File: src/rtl/axi_lite_slave_mem_if.sv
// AXI4-Lite bus bundle between a master and the slave memory; all five channels, no clock/reset.
interface axi_lite_slave_mem_if #(
   parameter int DATA_WIDTH = 32,
   parameter int ADDR_WIDTH = 32
);
   logic [ADDR_WIDTH-1:0]   awaddr;
   logic                    awvalid;
   logic                    awready;
   logic [DATA_WIDTH-1:0]   wdata;
   logic [DATA_WIDTH/8-1:0] wstrb;
   logic                    wvalid;
   logic                    wready;
   logic [1:0]              bresp;
   logic                    bvalid;
   logic                    bready;
   logic [ADDR_WIDTH-1:0]   araddr;
   logic                    arvalid;
   logic                    arready;
   logic [DATA_WIDTH-1:0]   rdata;
   logic [1:0]              rresp;
   logic                    rvalid;
   logic                    rready;

   modport slave (
      input  awaddr, awvalid, wdata, wstrb, wvalid, bready, araddr, arvalid, rready,
      output awready, wready, bresp, bvalid, arready, rdata, rresp, rvalid
   );

   modport master (
      output awaddr, awvalid, wdata, wstrb, wvalid, bready, araddr, arvalid, rready,
      input  awready, wready, bresp, bvalid, arready, rdata, rresp, rvalid
   );
endinterface

File: src/rtl/axi_lite_slave_mem.sv
// AXI4-Lite slave word memory: bvalid one edge after AW+W complete, rvalid one edge after AR.
// One write and one read outstanding; readies drop while a response waits on bready/rready.
module axi_lite_slave_mem #(
   parameter int                    DATA_WIDTH = 32,
   parameter int                    ADDR_WIDTH = 32,
   parameter int                    DEPTH      = 16,
   parameter logic [ADDR_WIDTH-1:0] BASE_ADDR  = '0
) (
   input logic                 aclk,
   input logic                 areset,
   axi_lite_slave_mem_if.slave s_axi
);
   localparam int NB = DATA_WIDTH / 8;
   localparam int IW = $clog2(DEPTH);

   localparam logic [1:0] RESP_OKAY   = 2'b00;
   localparam logic [1:0] RESP_SLVERR = 2'b10;

   typedef enum logic {W_IDLE, W_RESP} w_state_t;
   typedef enum logic {R_IDLE, R_DATA} r_state_t;

   w_state_t                r_wstate;
   r_state_t                r_rstate;
   logic [DATA_WIDTH-1:0]   r_mem [DEPTH];

   logic                    r_awready;
   logic                    r_wready;
   logic                    r_bvalid;
   logic [1:0]              r_bresp;
   logic                    r_aw_got;
   logic                    r_w_got;
   logic [ADDR_WIDTH-1:2]   r_awaddr;
   logic [DATA_WIDTH-1:0]   r_wdata;
   logic [NB-1:0]           r_wstrb;

   logic                    r_arready;
   logic                    r_rvalid;
   logic [DATA_WIDTH-1:0]   r_rdata;
   logic [1:0]              r_rresp;

   logic                    w_aw_hs;
   logic                    w_w_hs;
   logic                    w_ar_hs;
   logic                    w_aw_ok;
   logic                    w_w_ok;
   logic                    w_commit;
   logic                    w_we;
   logic [ADDR_WIDTH-1:2]   w_awaddr;
   logic [DATA_WIDTH-1:0]   w_wdata;
   logic [NB-1:0]           w_wstrb;
   logic                    w_wr_in;
   logic [IW-1:0]           w_wr_idx;
   logic                    w_rd_in;
   logic [IW-1:0]           w_rd_idx;
   logic [DATA_WIDTH-1:0]   w_merge;

   assign w_aw_hs  = s_axi.awvalid & r_awready;
   assign w_w_hs   = s_axi.wvalid  & r_wready;
   assign w_ar_hs  = s_axi.arvalid & r_arready;
   assign w_aw_ok  = r_aw_got | w_aw_hs;
   assign w_w_ok   = r_w_got  | w_w_hs;
   assign w_commit = (r_wstate == W_IDLE) & w_aw_ok & w_w_ok;
   assign w_we     = w_commit & w_wr_in;

   // A half captured earlier comes from the holding registers, the other half straight off the bus.
   assign w_awaddr = r_aw_got ? r_awaddr : s_axi.awaddr[ADDR_WIDTH-1:2];
   assign w_wdata  = r_w_got  ? r_wdata  : s_axi.wdata;
   assign w_wstrb  = r_w_got  ? r_wstrb  : s_axi.wstrb;

   // BASE_ADDR is aligned to the window size, so range check is an upper-bit match.
   assign w_wr_in  = (w_awaddr[ADDR_WIDTH-1:IW+2] == BASE_ADDR[ADDR_WIDTH-1:IW+2]);
   assign w_wr_idx = w_awaddr[IW+1:2];
   assign w_rd_in  = (s_axi.araddr[ADDR_WIDTH-1:IW+2] == BASE_ADDR[ADDR_WIDTH-1:IW+2]);
   assign w_rd_idx = s_axi.araddr[IW+1:2];

   always_comb begin
      w_merge = r_mem[w_wr_idx];
      for (int b = 0; b < NB; b++) begin
         if (w_wstrb[b]) begin
            w_merge[8*b +: 8] = w_wdata[8*b +: 8];
         end
      end
   end

   for (genvar g = 0; g < DEPTH; g++) begin : g_word
      always_ff @(posedge aclk or posedge areset) begin
         if (areset) begin
            r_mem[g] <= '0;
         end else if (w_we && (w_wr_idx == IW'(g))) begin
            r_mem[g] <= w_merge;
         end
      end
   end

   always_ff @(posedge aclk or posedge areset) begin
      if (areset) begin
         r_wstate  <= W_IDLE;
         r_awready <= 1'b0;
         r_wready  <= 1'b0;
         r_bvalid  <= 1'b0;
         r_bresp   <= RESP_OKAY;
         r_aw_got  <= 1'b0;
         r_w_got   <= 1'b0;
         r_awaddr  <= '0;
         r_wdata   <= '0;
         r_wstrb   <= '0;
      end else begin
         case (r_wstate)
            W_IDLE: begin
               if (w_commit) begin
                  r_bresp   <= w_wr_in ? RESP_OKAY : RESP_SLVERR;
                  r_bvalid  <= 1'b1;
                  r_awready <= 1'b0;
                  r_wready  <= 1'b0;
                  r_aw_got  <= 1'b0;
                  r_w_got   <= 1'b0;
                  r_wstate  <= W_RESP;
               end else begin
                  if (w_aw_hs) begin
                     r_aw_got <= 1'b1;
                     r_awaddr <= s_axi.awaddr[ADDR_WIDTH-1:2];
                  end
                  if (w_w_hs) begin
                     r_w_got <= 1'b1;
                     r_wdata <= s_axi.wdata;
                     r_wstrb <= s_axi.wstrb;
                  end
                  // Also raises the readies on the first edge out of reset.
                  r_awready <= ~w_aw_ok;
                  r_wready  <= ~w_w_ok;
               end
            end
            W_RESP: begin
               if (s_axi.bready) begin
                  r_bvalid  <= 1'b0;
                  r_awready <= 1'b1;
                  r_wready  <= 1'b1;
                  r_wstate  <= W_IDLE;
               end
            end
            default: r_wstate <= W_IDLE;
         endcase
      end
   end

   always_ff @(posedge aclk or posedge areset) begin
      if (areset) begin
         r_rstate  <= R_IDLE;
         r_arready <= 1'b0;
         r_rvalid  <= 1'b0;
         r_rdata   <= '0;
         r_rresp   <= RESP_OKAY;
      end else begin
         case (r_rstate)
            R_IDLE: begin
               if (w_ar_hs) begin
                  // r_mem still holds pre-write contents on a same-edge write.
                  r_rdata   <= w_rd_in ? r_mem[w_rd_idx] : '0;
                  r_rresp   <= w_rd_in ? RESP_OKAY : RESP_SLVERR;
                  r_rvalid  <= 1'b1;
                  r_arready <= 1'b0;
                  r_rstate  <= R_DATA;
               end else begin
                  r_arready <= 1'b1;
               end
            end
            R_DATA: begin
               if (s_axi.rready) begin
                  r_rvalid  <= 1'b0;
                  r_arready <= 1'b1;
                  r_rstate  <= R_IDLE;
               end
            end
            default: r_rstate <= R_IDLE;
         endcase
      end
   end

   assign s_axi.awready = r_awready;
   assign s_axi.wready  = r_wready;
   assign s_axi.bvalid  = r_bvalid;
   assign s_axi.bresp   = r_bresp;
   assign s_axi.arready = r_arready;
   assign s_axi.rvalid  = r_rvalid;
   assign s_axi.rdata   = r_rdata;
   assign s_axi.rresp   = r_rresp;
endmodule

File: src/flat_wrapper.sv
// flat-port wrapper written by rule: the top's interface ports become plain ports
module axi_lite_slave_mem_flat 
#(
   parameter int                    DATA_WIDTH = 32,
   parameter int                    ADDR_WIDTH = 32,
   parameter int                    DEPTH      = 16,
   parameter logic [ADDR_WIDTH-1:0] BASE_ADDR  = '0
)
  (aclk, areset, s_axi_awaddr, s_axi_awvalid, s_axi_wdata, s_axi_wstrb, s_axi_wvalid, s_axi_bready, s_axi_araddr, s_axi_arvalid, s_axi_rready, s_axi_awready, s_axi_wready, s_axi_bresp, s_axi_bvalid, s_axi_arready, s_axi_rdata, s_axi_rresp, s_axi_rvalid);
  axi_lite_slave_mem_if #(.DATA_WIDTH(DATA_WIDTH), .ADDR_WIDTH(ADDR_WIDTH)) s_axi_i ();
  input logic aclk;
  input logic areset;
  input wire logic [$bits(s_axi_i.awaddr)-1:0] s_axi_awaddr;
  input wire logic [$bits(s_axi_i.awvalid)-1:0] s_axi_awvalid;
  input wire logic [$bits(s_axi_i.wdata)-1:0] s_axi_wdata;
  input wire logic [$bits(s_axi_i.wstrb)-1:0] s_axi_wstrb;
  input wire logic [$bits(s_axi_i.wvalid)-1:0] s_axi_wvalid;
  input wire logic [$bits(s_axi_i.bready)-1:0] s_axi_bready;
  input wire logic [$bits(s_axi_i.araddr)-1:0] s_axi_araddr;
  input wire logic [$bits(s_axi_i.arvalid)-1:0] s_axi_arvalid;
  input wire logic [$bits(s_axi_i.rready)-1:0] s_axi_rready;
  output wire logic [$bits(s_axi_i.awready)-1:0] s_axi_awready;
  output wire logic [$bits(s_axi_i.wready)-1:0] s_axi_wready;
  output wire logic [$bits(s_axi_i.bresp)-1:0] s_axi_bresp;
  output wire logic [$bits(s_axi_i.bvalid)-1:0] s_axi_bvalid;
  output wire logic [$bits(s_axi_i.arready)-1:0] s_axi_arready;
  output wire logic [$bits(s_axi_i.rdata)-1:0] s_axi_rdata;
  output wire logic [$bits(s_axi_i.rresp)-1:0] s_axi_rresp;
  output wire logic [$bits(s_axi_i.rvalid)-1:0] s_axi_rvalid;
  assign s_axi_i.awaddr = s_axi_awaddr;
  assign s_axi_i.awvalid = s_axi_awvalid;
  assign s_axi_i.wdata = s_axi_wdata;
  assign s_axi_i.wstrb = s_axi_wstrb;
  assign s_axi_i.wvalid = s_axi_wvalid;
  assign s_axi_i.bready = s_axi_bready;
  assign s_axi_i.araddr = s_axi_araddr;
  assign s_axi_i.arvalid = s_axi_arvalid;
  assign s_axi_i.rready = s_axi_rready;
  assign s_axi_awready = s_axi_i.awready;
  assign s_axi_wready = s_axi_i.wready;
  assign s_axi_bresp = s_axi_i.bresp;
  assign s_axi_bvalid = s_axi_i.bvalid;
  assign s_axi_arready = s_axi_i.arready;
  assign s_axi_rdata = s_axi_i.rdata;
  assign s_axi_rresp = s_axi_i.rresp;
  assign s_axi_rvalid = s_axi_i.rvalid;
  axi_lite_slave_mem #(.DATA_WIDTH(DATA_WIDTH), .ADDR_WIDTH(ADDR_WIDTH), .DEPTH(DEPTH), .BASE_ADDR(BASE_ADDR)) u_core (.aclk(aclk), .areset(areset), .s_axi(s_axi_i));
endmodule
File: config.mk
export PLATFORM = asap7
export DESIGN_NAME = axi_lite_slave_mem_flat
export DESIGN_NICKNAME = d
export VERILOG_FILES = /design/src/rtl/axi_lite_slave_mem_if.sv /design/src/rtl/axi_lite_slave_mem.sv /design/src/flat_wrapper.sv
export SDC_FILE = /design/constraint.sdc
export NUM_CORES = 1
export LEC_CHECK = 0
export BUFFER_PORTS_ARGS = -buffer_cell BUFx2_ASAP7_75t_R
export CORE_UTILIZATION = 25
export CORNER = BC
export DETAILED_ROUTE_END_ITERATION = 10
export PLACE_DENSITY = 0.46
export SYNTH_ARGS = -nofsm -noshare
export SYNTH_HDL_FRONTEND = slang
export SYNTH_SLANG_ARGS = --single-unit
File: constraint.sdc
# times in ps, capacitances in fF
create_clock -name aclk -period 1630 [get_ports aclk]
set_input_delay 81.5 -clock aclk [delete_from_list [all_inputs] [get_ports aclk]]
set_output_delay 81.5 -clock aclk [all_outputs]
set_load 1 [all_outputs]
==> results of run 1 <==
[cells in the final DEF (no fill, tap or decap), drive strengths merged]
| cell type | Yosys | layout |
|---|---|---|
| TIELO | 1 | 2 |
| AO32 | 425 | 425 |
| OR3 | 62 | 62 |
| AND2 | 184 | 184 |
| DFFASRHQN | 621 | 621 |
| NOR3 | 1 | 1 |
| NAND2 | 300 | 300 |
| AND3 | 18 | 18 |
| NOR2 | 6 | 6 |
| AO22 | 384 | 384 |
| OA21 | 294 | 294 |
| AOI21 | 4 | 4 |
| AO31 | 1 | 1 |
| CKINVDC | 0 | 1 |
| AND5 | 3 | 3 |
| OR2 | 33 | 33 |
| OA211 | 242 | 242 |
| TIEHI | 1 | 621 |
| AND4 | 7 | 7 |
| BUF | 371 | 262 |
| OAI21 | 28 | 28 |
| INV | 611 | 618 |
| AO21 | 97 | 97 |
| OR5 | 34 | 34 |
| OR4 | 11 | 11 |
[state kept, by name (all words and copies together), names as in the netlist]
signal,flops
u_core.r_w_got,1
u_core.s_axi.wready,1
u_core.s_axi.rresp,1
u_core.s_axi.bvalid,1
u_core.r_wstate,1
u_core.s_axi.rvalid,1
u_core.r_mem,512
u_core.s_axi.arready,1
u_core.r_wstrb,4
u_core.s_axi.rdata,32
u_core.r_rstate,1
u_core.r_awaddr,30
u_core.s_axi.bresp,1
u_core.r_wdata,32
u_core.s_axi.awready,1
u_core.r_aw_got,1
[worst max-delay path, delay by kind of cell (launching register included)]
| kind | cells | cell delay, ps |
|---|---|---|
| flops | 1 | 79 |
| compound gates | 4 | 187 |
| simple gates | 2 | 86 |
| buf+inv | 1 | 81 |
[how the worst min path moves through the flow]
stage,start,endpoint,slack [ps]
after floorplan,u_core.s_axi.bresp[1],u_core.s_axi.bresp[1],38
after global placement,u_core.r_rstate,u_core.r_rstate,40
after detailed placement,u_core.r_rstate,u_core.r_rstate,40
after CTS,s_axi_rready,u_core.r_rstate,5
after global routing,s_axi_rready,u_core.r_rstate,12
final,s_axi_rready,u_core.r_rstate,17
[through the flow]
stage	hold WS (ps)	util, %	power [mW]	instance area [µm²]	instances
final	16.9	27.3	1.44	570	4682
after global routing	11.6	27.3	1.47	570	4682
after CTS	5.49	27.3	1.43	570	4681
after detailed placement	40.3	26.3	0.855	549	4615
after global placement	40.0	26.3	0.854	549	4615
after floorplan	38.2	-	0.812	551	4360
[where the power goes]
part	internal, mW	total (mW)	switching, mW	leakage (nW)
combinational	0.126	0.430	0.303	200
clock	0.355	0.581	0.226	20.4
sequential	0.392	0.425	0.0329	63.5
[kinds of logic (layout without fill, tap and decap cells)]
| kind of cell | count (synthesis) | after routing | synth area share (%) |
|---|---|---|---|
| flip-flops | 621 | 621 | 44.9 |
| buffers and inverters | 982 | 881 | 11.0 |
| AO/OA/AOI/OAI | 1475 | 1475 | 32.8 |
| other | 2 | 623 | 0.0167 |
| AND/OR/NAND/NOR | 659 | 659 | 11.3 |
[area by class of cell]
type | instances | area (µm²)
timing repair buffer | 204 | 16.8
clock buffer | 58 | 19.3
multi-input combinational | 2134 | 231
tie | 623 | 27.3
clock inverter | 8 | 1.05
sequential | 621 | 235
tap | 423 | 12.3
inverter | 611 | 26.9
fill | 9377 | 1520
[metal layers]
| layer | up-vias | wire length [µm] | GRT usage [%] |
|---|---|---|---|
| M1 | 13800 | - | - |
| M2 | 25600 | 7260 | 22.8 |
| M3 | 2964 | 9300 | 20.0 |
| M4 | 259 | 1860 | 1.91 |
| M5 | 0 | 361 | 1.35 |
| M6 | 0 | 0 | 0 |
| M7 | - | 0 | 0 |
==> summary.md, run 1 <==
| Metric | Value |
|---|---|
| Core ar. | 2090 µm² |
| YS warnings | 1 |
| Critical path launch point type | flop |
| CP peak stage delay | about 95 ps |
| FF-to-FF setup slack | 1136 ps |
| Most common cell in the netlist | DFFASRHQNx1 |
| Clock Skews | 10.9 ps |
| Via count | 42600 |
| Setup TNS | 0 ps |
| Synth area leader | DFFASRHQNx1 |
| CTS clk-pin slew, worst paths | 16 ps |
| Max Cap Viol | 0 |
| Max rail drop VDD | 1.67 mV |
| Beginning of the critical path | u_core.r_aw_got |
| Post-synthesis cell count | 3739 |
| Power per cell area | 2520 nW/µm² |
| Pins Over Slew Limit | between 100 and 150 |
| Initial Util | roughly a quarter |
| Clock Root Buffer | BUFx16f |
| Worst-Margin Slew | 424 ps |
| Buffers on Ports | 141 |
| Primary FF master, synth | DFFASRHQNx1 |
| Hold path depth | 2 |
| Drt first pass iters | 5 |
| Final #Nets | 4340 |
| Total global routing overflow | 0 |
| FFs w/ async S/R, synth | 100% |
| CTS tree | done |
| Die width | 47.8 µm |
| CP max stage cell | AO32x2 |
| Top area cells in the synthesized netlist | DFFASRHQNx1 45%, AO32x1 9.4%, AO22x1 8.0% |
| Synthesized flop and latch total | 621 |
| Fmax | 2.02 GHz |
| Unique cell type count in the Yosys netlist | 33 |
| Top cell type's share of synthesized area | 44.9% |
| Most common library cells after synthesis | 621 x DFFASRHQNx1, 610 x INVx1, 422 x AO32x1, 320 x AO22x1, 316 x BUFx2 |
| Worst Path Arrival | 556 ps |
| Setup crit end | u_core.r_mem[11] |
| Fraction of layout cells with a size suffix above 1 | around a quarter |
| Post_cts resized | 0 |
| WS Path Type | flop to flop |
| Unrepaired setup endpoints after global routing | false |
| Average size of a mapped cell | 0.140 µm² |
| Leakage | 284 nW |
| Antenna Nets Post-Route | 0 |
| CTS sink cnt | 621 |
| Global-route wire length before repair | about 25 mm |
| Time the worst path needs with I/O delays and setup | 494 ps |
| Average via count per standard cell | 9.11 |
| Io pins | 148 |
| P&R area growth vs syn | 8.81% |
| Worst setup margin | 1136 ps |
| Min-delay worst type | input port to flop |
| Fin. Hold Viols | 0 |
| Outcome | finished, violations left |
| Setup WS pre-CTS | 1166 ps |
| Vias in the first global route | 36000 |
| Row cnt | 169 |
| TritonCTS Buffers | 38 |
| Clock Latency Late Sink | 75 ps |
| Relative max-transition margin | -32.5% |
| HPWL after DPL | about 10 mm |
| H-tree depth | 2 |
| Worst Reg2Reg Path Length in Cells | 7 |
| Crit path max fanout | 72 |
| Terminus of the critical flop-to-flop path | u_core.r_mem[11] |
| Seq/Total Area, Yosys | 44.9% |
| Max Root-Sink Buffers | 3 |
| Die area | 2280 µm² |
| Iter 0 DRT Violations | 1138 |
| Die height | 47.8 µm |
| CP Cell Sequence | NOR2x1 -> AO32x2 -> BUFx3 -> AO22x1 -> OA21x2 -> OR5x1 -> AO22x2 |
| Detailed-route wire length per cell | between 4 and 5 µm |
| Period utilisation layout | 30.3% |
| GPL Wtd Cong | 0.550 |
| Netlist Area Pre-Place | approximately 520 µm² |
| Crit path capture type | flop |
| Postcts setup bufs | 0 |
| Required @ worst endpoint | 1691 ps |
| # setup viols final | 0 |
| Antenna Cells | 0 |
| R2r startpoint | u_core.r_aw_got |
| Post-CTS Hold Fix Bufs | 0 |
| WL final | 18.8 mm |
| # DRC | 0 |
| Violated checks | slew limit |
| Largest net degree at the start of global routing | 134 |
| Gr usage total | 9.49% |
No activity file was read; power rests on OpenSTA's default activity.
==> run 2: changes to the inputs <==
--- a/config.mk
+++ b/config.mk
@@ -5,11 +5,12 @@
 export SDC_FILE = /design/constraint.sdc
 export NUM_CORES = 1
 export LEC_CHECK = 0
+export ABC_AREA = 1
 export BUFFER_PORTS_ARGS = -buffer_cell BUFx2_ASAP7_75t_R
 export CORE_UTILIZATION = 25
 export CORNER = BC
 export DETAILED_ROUTE_END_ITERATION = 10
-export PLACE_DENSITY = 0.46
+export PLACE_DENSITY = 0.48
 export SYNTH_ARGS = -nofsm -noshare
 export SYNTH_HDL_FRONTEND = slang
 export SYNTH_SLANG_ARGS = --single-unit
==> constraint.sdc (replaced) <==
# times in ps, capacitances in fF
create_clock -name aclk -period 440 [get_ports aclk]
set_input_delay 22 -clock aclk [delete_from_list [all_inputs] [get_ports aclk]]
set_output_delay 22 -clock aclk [all_outputs]
set_load 1 [all_outputs]
==> run 2 against run 1 <==
  * The run now ends clean
  * Wire length rose by 14%
  * Hold slack lost 6.9 ps
  * Synthesized cell count rose by 30%
  * Flip-flop and latch count did not move
  * Clock power increased to 3.8 times the previous value
  * Combinational power grew to 9.1 times the previous value
  * Largest power group is now combinational cells
  * First-iteration DRC count is 31% lower
  * Maximum frequency up 29%
  * Sequential share of layout area is 9.4 points lower
  * Sequential power rose to 3.6 times the previous value
  * Setup slack worse by 1100 ps
  * Area after synthesis rose by 24%
==> summary.md, run 2 <==
| Metric | Value |
|---|---|
| H-tree depth | 2 (unchanged) |
| Power per cell area | 10400 nW/µm² (+310%) |
| Most common library cells after synthesis | 1704 x OAI21x1, 621 x DFFASRHQNx1, 585 x INVx1, 438 x NAND2x1, 375 x BUFx2 |
| Unique cell type count in the Yosys netlist | 30 (-9.1%) |
| # setup viols final | 0 (unchanged) |
| Routed wl M4 | 1.72 mm (-7.5%) |
| Relative max-transition margin | 4.39% (+37 points) |
| Max Cap Viol | 0 (unchanged) |
| Biggest register | u_core.r_mem |
| Gr usage total | 8.95% (-0.54 points) |
| Buf+Inv Stages, Crit Path | 2 (+1) |
| HPWL after DPL | 13.3 mm (+32%) |
| CP top delay family | compound AO/OA/AOI/OAI gates |
| Wire length on M2 | 8.83 mm (+22%) |
| Detailed-route wire length per cell | 3.37 µm (-16%) |
| Most frequent cell on the critical path | OAI21x1 |
| FF-to-FF setup slack | 57 ps (-1079 ps) |
| Most frequent cells in the layout | 1704 x OAI21x1, 621 x DFFASRHQNx1, 621 x TIEHIx1, 577 x INVx1, 473 x BUFx2 |
| YS warnings | 1 (unchanged) |
| WHS Endpoint | u_core.r_wdata[31] |
| Die area | 2810 µm² (+23%) |
| Fin. Hold Viols | 0 (unchanged) |
| Row cnt | 188 (+11%) |
| CP max stage cell | DFFASRHQNx1 |
| Top cell type's share of synthesized area | 36.2% (-8.7 points) |
| Power Total | 7.70 mW (+440%) |
| Terminus of the critical flop-to-flop path | u_core.r_mem[259] |
| Antenna Nets Post-Route | 0 (unchanged) |
| GPL Wtd Cong | 0.568 (+3.3%) |
| Via count | 51300 (+20%) |
| CP Cell Sequence | BUFx3 -> NAND2x1 -> OAI21x1 -> BUFx6f -> AOI21x1 -> OAI21x1 -> NAND3x1 -> OAI21x1 -> OAI21x1 |
| TritonCTS Buffers | 38 (unchanged) |
| Seq/Total Area, Yosys | 36.2% (-8.7 points) |
| Switching share of power | 51.4% (+12 points) |
| Fin Hold WS | 10.0 ps (-6.89 ps) |
| Placed Area | 693 µm² (+26%) |
| Combinational share of power | 51.1% (+21 points) |
| Synth area leader | DFFASRHQNx1 |
| Buffers on Ports | 141 (unchanged) |
| Beginning of the critical path | u_core.r_aw_got |
| WL final | 21.3 mm (+14%) |
| CP peak stage delay | 59 ps (-36 ps) |
| P&R area growth vs syn | 13.4% |
| Max reg flops | 512 (unchanged) |
| Clock Latency Late Sink | 74 ps (-2 ps) |
| Top area cells in the synthesized netlist | DFFASRHQNx1 36%, OAI21x1 31%, NAND2x1 5.9% |
| Routed wl M3 | 10.5 mm (+13%) |
| Time the worst path needs with I/O delays and setup | 383 ps (-111 ps) |
| Initial Util | 25.1% (+0.033 points) |
| Primary FF master, synth | DFFASRHQNx1 |
| Period utilisation layout | 87.1% (+57 points) |
| Largest family of logic cells by synthesized area | compound AO/OA/AOI/OAI gates |
| Post-synthesis cell count | 4865 (+30%) |
| Most common cell in the netlist | OAI21x1 |
| Internal | 3.74 mW (+330%) |
| Post-synthesis compound-gate area fraction | 43.6% (+11 points) |
| Outcome | complete, no violations |
| CTS tree | done |
| Netlist Area Pre-Place | 650 µm² (+24%) |
| Clock Skews | 10.2 ps (-0.708 ps) |
| NetSw | 3.96 mW (+600%) |
| Die height | 53.0 µm (+11%) |
| Total global routing overflow | 0 (unchanged) |
| Hold Startpoint | s_axi_wdata[31] |
| Average via count per standard cell | 8.09 (-11%) |
| CTS clk-pin slew, worst paths | 19 ps (+3 ps) |
| Drt first pass iters | 4 (-1) |
| Global-route wire length before repair | 30.2 mm (+19%) |
| R2r startpoint | u_core.r_aw_got |
| Setup TNS | 0 ps (unchanged) |
| Largest net degree at the start of global routing | 94 (-30%) |
| # fillers | 11900 (+27%) |
| Leakage | 383 nW (+35%) |
| Worst-Margin Slew | 306 ps (-118 ps) |
| Unrepaired setup endpoints after global routing | false |
| Core ar. | 2590 µm² (+24%) |
| Clock power frac | 28.9% (-12 points) |
| Hold path depth | 6 (+4) |
| Commonest non-fill, non-tap cell in the layout | OAI21x1 |
| Antenna Cells | 0 (unchanged) |
| Required @ worst endpoint | 491 ps (-1200 ps) |
| Synthesized flop and latch total | 621 (unchanged) |
| Average size of a mapped cell | 0.134 µm² (-4.6%) |
| Iter 0 DRT Violations | 789 (-31%) |
| Final #Nets | 5845 (+35%) |
| Fmax | 2.61 GHz (+29%) |
| Xor/xnor cell area share of the yosys netlist | 0% (unchanged) |
| Post-layout instance area | 738 µm² (+29%) |
| Crit path max fanout | 40 (-44%) |
| Sequential power share | 20.0% (-9.6 points) |
| Max Root-Sink Buffers | 3 (unchanged) |
| FFs w/ async S/R, synth | 100% (unchanged) |
| Vias in the first global route | 44400 (+24%) |
| Io pins | 148 (unchanged) |
| Crit path capture type | flop |
| Worst Path Arrival | 435 ps (-121 ps) |
| Adder-Cell Fraction of Synth Area | 0% (unchanged) |
| Postcts setup bufs | 0 (unchanged) |
| Die width | 53.0 µm (+11%) |
| # DRC | 0 (unchanged) |
| Max rail drop VDD | 6.30 mV (+280%) |
| Fraction of layout cells with a size suffix above 1 | 18.1% (-8.1 points) |
| WS Path Type | flop to flop |
| Pins Over Slew Limit | 0 (-100%) |
| Critical path launch point type | flop |
| CTS sink cnt | 621 (unchanged) |
| Clock Root Buffer | BUFx16f |
| Worst Reg2Reg Path Length in Cells | 9 (+2) |
| Post_cts resized | 0 (unchanged) |
| Post-synthesis simple-gate area fraction | 10.2% (-1.1 points) |
| Min-delay worst type | input port to flop |
## run 2: cell types whose count changed after synthesis, moves of 104 or more
cell / delta
OAI21x1: +1676
AO32x1: -422
AO22x1: -320
AOI21x1: +254
OA211x2: -242
AND2x2: -173
NAND2x1: +138
AO21x1: +104
## run 2: per-stage QoR
step / utilization, % / cells / worst slack (ps)
floorplan: - / 5486 / 23.0
global placement: 26.8 / 5937 / 73.4
detailed placement: 26.8 / 5937 / 74.3
CTS: 28.5 / 6333 / 65.3
global route: 28.5 / 6333 / 44.2
finish: 28.5 / 6333 / 56.6
## run 2: worst max-delay path by stage
stage | endpoint | depth (start not counted)
3_5_place_dp | u_core.r_mem[185] | 11
3_3_place_gp | u_core.r_mem[185] | 11
4_1_cts | u_core.r_mem[185] | 11
5_1_grt | u_core.r_mem[185] | 11
6_report | u_core.r_mem[259] | 9
2_1_floorplan | u_core.r_aw_got | 1
## run 2: metal layers
layer	share of wire, %	vias up	GRT usage, %
M4	8.0	195	1.82
M3	49	2744	18.6
M2	41	30800	22.2
M7	0	-	0
M5	1.3	0	0.805
M6	0	0	0
M1	-	17500	-
## run 2: area by class of cell
| cell class | count | area (µm²) | share of cell area [%] |
|---|---|---|---|
| inverters | 589 | 26.2 | 3.55 |
| multi-input cells | 3175 | 352 | 47.7 |
| well taps | 566 | 16.5 | 2.24 |
| clock buffers | 59 | 20.0 | 2.71 |
| clock inverters | 10 | 1.21 | 0.164 |
| flip-flops and latches | 621 | 235 | 31.9 |
| tie cells | 623 | 27.3 | 3.69 |
| repair buffers | 690 | 59.6 | 8.08 |
## run 2: what timing repair did
item,in CTS,in global routing
hold buffers,327,0
endpoints found under the hold margin,246,0
setup endpoints to repair,0,0
## run 2: worst register-to-register path: stages, from the launching register on
cell and delay, ps:
DFFASRHQNx1 59, BUFx3 32, NAND2x1 17, OAI21x1 29, BUFx6f 30, AOI21x1 88, OAI21x1 13, NAND3x1 19
OAI21x1 52, OAI21x1 25
## run 2: cells by family (layout without fill, tap and decap cells)
| kind of cell | Yosys count | in the layout |
|---|---|---|
| AO/OA/AOI/OAI | 2486 | 2486 |
| other | 2 | 623 |
| flip-flops | 621 | 621 |
| AND/OR/NAND/NOR | 689 | 689 |
| buffers and inverters | 1067 | 1348 |
## run 2: power groups by stage
stage	sequential, mW	combinational, mW	clock (mW)
after floorplan	1.57	3.07	0
after global placement	1.57	3.69	0
after detailed placement	1.58	3.69	0
after CTS	1.54	3.91	2.25
after global routing	1.55	4.05	2.31
final	1.54	3.93	2.23
==> run 3: changes to the inputs <==
--- a/config.mk
+++ b/config.mk
@@ -5,10 +5,10 @@
 export SDC_FILE = /design/constraint.sdc
 export NUM_CORES = 1
 export LEC_CHECK = 0
-export ABC_AREA = 1
 export BUFFER_PORTS_ARGS = -buffer_cell BUFx2_ASAP7_75t_R
 export CORE_UTILIZATION = 25
 export CORNER = BC
+export CTS_BUF_LIST = BUFx4_ASAP7_75t_R BUFx8_ASAP7_75t_R
 export DETAILED_ROUTE_END_ITERATION = 10
 export PLACE_DENSITY = 0.48
 export SYNTH_ARGS = -nofsm -noshare
==> run 3 against run 2 <==
  * Die area shrank 19%
  * Combinational power fell by 53%
  * First-iteration DRC count grew 71%
  * Clock-buffer cell count grew 73
  * Flip-flop and latch count is the same
  * Core utilization rose by 0.41 points
  * Cell count down 18%
  * Design area down 18%
  * Register-to-register slack got worse by 6 ps
  * Clock skew is 4.3 ps lower
==> summary.md, run 3 (synthesis gave the netlist of run 1 again) <==
| Metric | Value |
|---|---|
| Outcome | complete, no violations |
| Grt peak-use layer | M2 |
| Clock Skews | 5.92 ps (-4.30 ps) |
| Post-CTS Hold Fix Bufs | 336 (+2.8%) |
| Die height | 47.8 µm (-9.9%) |
| CP peak stage delay | 77 ps (+18 ps) |
| GPL Wtd Cong | 0.564 (-0.81%) |
| Routing usage on M4 | 2.61% (+0.79 points) |
| Max rail drop VDD | 3.01 mV (-52%) |
| Crit path max fanout | 17 (-57%) |
| Most frequent cells in the layout | 621 x DFFASRHQNx1, 621 x TIEHIx1, 605 x INVx1, 475 x BUFx2, 421 x AO32x1 |
| WHS Endpoint | u_core.r_awaddr[24] |
| CTS tree | done |
| Sequential power share | 28.9% (+8.9 points) |
| TritonCTS Buffers | 82 (+120%) |
| Fin Hold WS | 10.9 ps (+0.905 ps) |
| Fraction of layout cells with a size suffix above 1 | 33.6% (+16 points) |
| Setup TNS | 0 ps (unchanged) |
| Drt first pass iters | 4 (unchanged) |
| Buf+Inv Stages, Crit Path | 2 (unchanged) |
| Iter 0 DRT Violations | 1347 (+71%) |
| WL final | 19.1 mm (-10%) |
| CTS clk-pin slew, worst paths | 11 ps (-8 ps) |
| Buffers on Ports | 141 (unchanged) |
| NetSw | 2.16 mW (-45%) |
| Clock Root Buffer | BUFx8 |
| Worst Path Arrival | 448 ps (+13 ps) |
| Grt M2 use | 22.5% (+0.31 points) |
| Power Total | 5.46 mW (-29%) |
| Initial Util | 25.1% (-0.033 points) |
| Unrepaired setup endpoints after global routing | false |
| Die width | 47.8 µm (-9.9%) |
| Postcts setup bufs | 0 (unchanged) |
| Period utilisation layout | 88.5% (+1.3 points) |
| Crit path capture type | flop |
| Antenna Cells | 0 (unchanged) |
| Core ar. | 2090 µm² (-19%) |
| Terminus of the critical flop-to-flop path | u_core.r_mem[247] |
| CTS sink cnt | 621 (unchanged) |
| Combinational share of power | 33.5% (-18 points) |
| Vias in the first global route | 38300 (-14%) |
| Worst Reg2Reg Path Length in Cells | 8 (-1) |
| Max Cap Viol | 0 (unchanged) |
| WS Path Type | flop to flop |
| Max reg flops | 512 (unchanged) |
| Clock Latency Late Sink | 77 ps (+3 ps) |
| Fin. Hold Viols | 0 (unchanged) |
| M3 layer usage reported by global route | 20.8% (+2.2 points) |
| Gr usage total | 9.76% (+0.80 points) |
| Pins Over Slew Limit | 0 (unchanged) |
| HPWL after DPL | 11.0 mm (-17%) |
| Fmax | 2.57 GHz (-1.5%) |
| P&R area growth vs syn | 15.2% |
| Critical path launch point type | flop |
| Min-delay worst type | input port to flop |
| Required @ worst endpoint | 498 ps (+7 ps) |
| FF-to-FF setup slack | 51 ps (-6 ps) |
| Largest net degree at the start of global routing | 105 (+12%) |
| Switching share of power | 39.6% (-12 points) |
| Hold Startpoint | s_axi_awaddr[24] |
| Clock power frac | 37.6% (+8.7 points) |
| Worst-Margin Slew | 231 ps (-74.6 ps) |
| Time the worst path needs with I/O delays and setup | 389 ps (+5.81 ps) |
| Leakage | 306 nW (-20%) |
| CP max stage cell | DFFASRHQNx1 |
| CP Cell Sequence | INVx4 -> AND5x1 -> AO31x2 -> AND4x1 -> AND3x1 -> BUFx6f -> AND2x2 -> AO22x1 |
| Via count | 44900 (-13%) |
| Average via count per standard cell | 8.69 (+7.3%) |
| CP top delay family | simple AND/OR/NAND/NOR gates |
| Biggest register | u_core.r_mem |
| Max Root-Sink Buffers | 3 (unchanged) |
| Post-layout instance area | 604 µm² (-18%) |
| Detailed-route wire length per cell | 3.71 µm (+10%) |
| Antenna Nets Post-Route | 0 (unchanged) |
| Total global routing overflow | 0 (unchanged) |
| H-tree depth | 3 (+1) |
| Placed Area | 557 µm² (-20%) |
| # setup viols final | 0 (unchanged) |
| Global-route wire length before repair | 26.3 mm (-13%) |
| Final #Nets | 4785 (-18%) |
| # DRC | 0 (unchanged) |
| R2r startpoint | u_core.r_aw_got |
| Power per cell area | 9040 nW/µm² (-13%) |
| Relative max-transition margin | 27.7% (+23 points) |
| Die area | 2280 µm² (-19%) |
| Io pins | 148 (unchanged) |
| Hold path depth | 6 (unchanged) |
| Internal | 3.30 mW (-12%) |
| Row cnt | 169 (-10%) |
==> run 3: how the worst max path moves through the flow <==
stage,startpoint,to,slack [ps],cells past startpoint
CTS,u_core.r_aw_got,u_core.r_mem[42],57,8
global placement,u_core.r_aw_got,u_core.r_mem[229],64,8
detailed placement,u_core.r_aw_got,u_core.r_mem[229],62,8
floorplan,areset,u_core.r_aw_got,23,1
finish,u_core.r_aw_got,u_core.r_mem[247],51,8
global route,u_core.r_aw_got,u_core.r_mem[42],42,8
==> run 3: through the flow <==
step	utilization, %	instances	setup WS [ps]
2_1_floorplan	-	4360	23.0
3_3_place_gp	26.7	4681	64.2
3_5_place_dp	26.7	4681	61.6
4_1_cts	28.9	5162	57.4
5_1_grt	28.9	5162	42.4
6_report	28.9	5162	50.8
==> run 3: power by group through the flow <==
| stage | clock network [mW] | logic (mW) | registers, mW |
|---|---|---|---|
| after global placement | 0 | 1.61 | 1.60 |
| after global routing | 2.15 | 1.89 | 1.58 |
| after floorplan | 0 | 1.41 | 1.58 |
| final | 2.05 | 1.83 | 1.58 |
| after CTS | 2.07 | 1.80 | 1.58 |
| after detailed placement | 0 | 1.61 | 1.60 |
==> run 3: area by class of cell <==
class | count | area, µm²
multi-input cells | 2134 | 231
inverters | 611 | 27.0
well taps | 423 | 12.3
fillers | 9632 | 1480
tie cells | 623 | 27.3
flip-flops and latches | 621 | 235
clock buffers | 132 | 20.8
clock inverters | 13 | 0.889
repair buffers | 605 | 49.0
==> run 3: worst min-delay path, cell delays in order <==
cell	delay, ps
BUFx2	10
BUFx2	12
BUFx2	13
BUFx2	13
OA21x2	15
BUFx2	12
==> run 3: routing by layer <==
layer	wire length [µm]	part of all wire [%]
M7	0	0
M6	0	0
M5	430	2.2
M4	2180	11
M3	9570	50
M2	6950	36
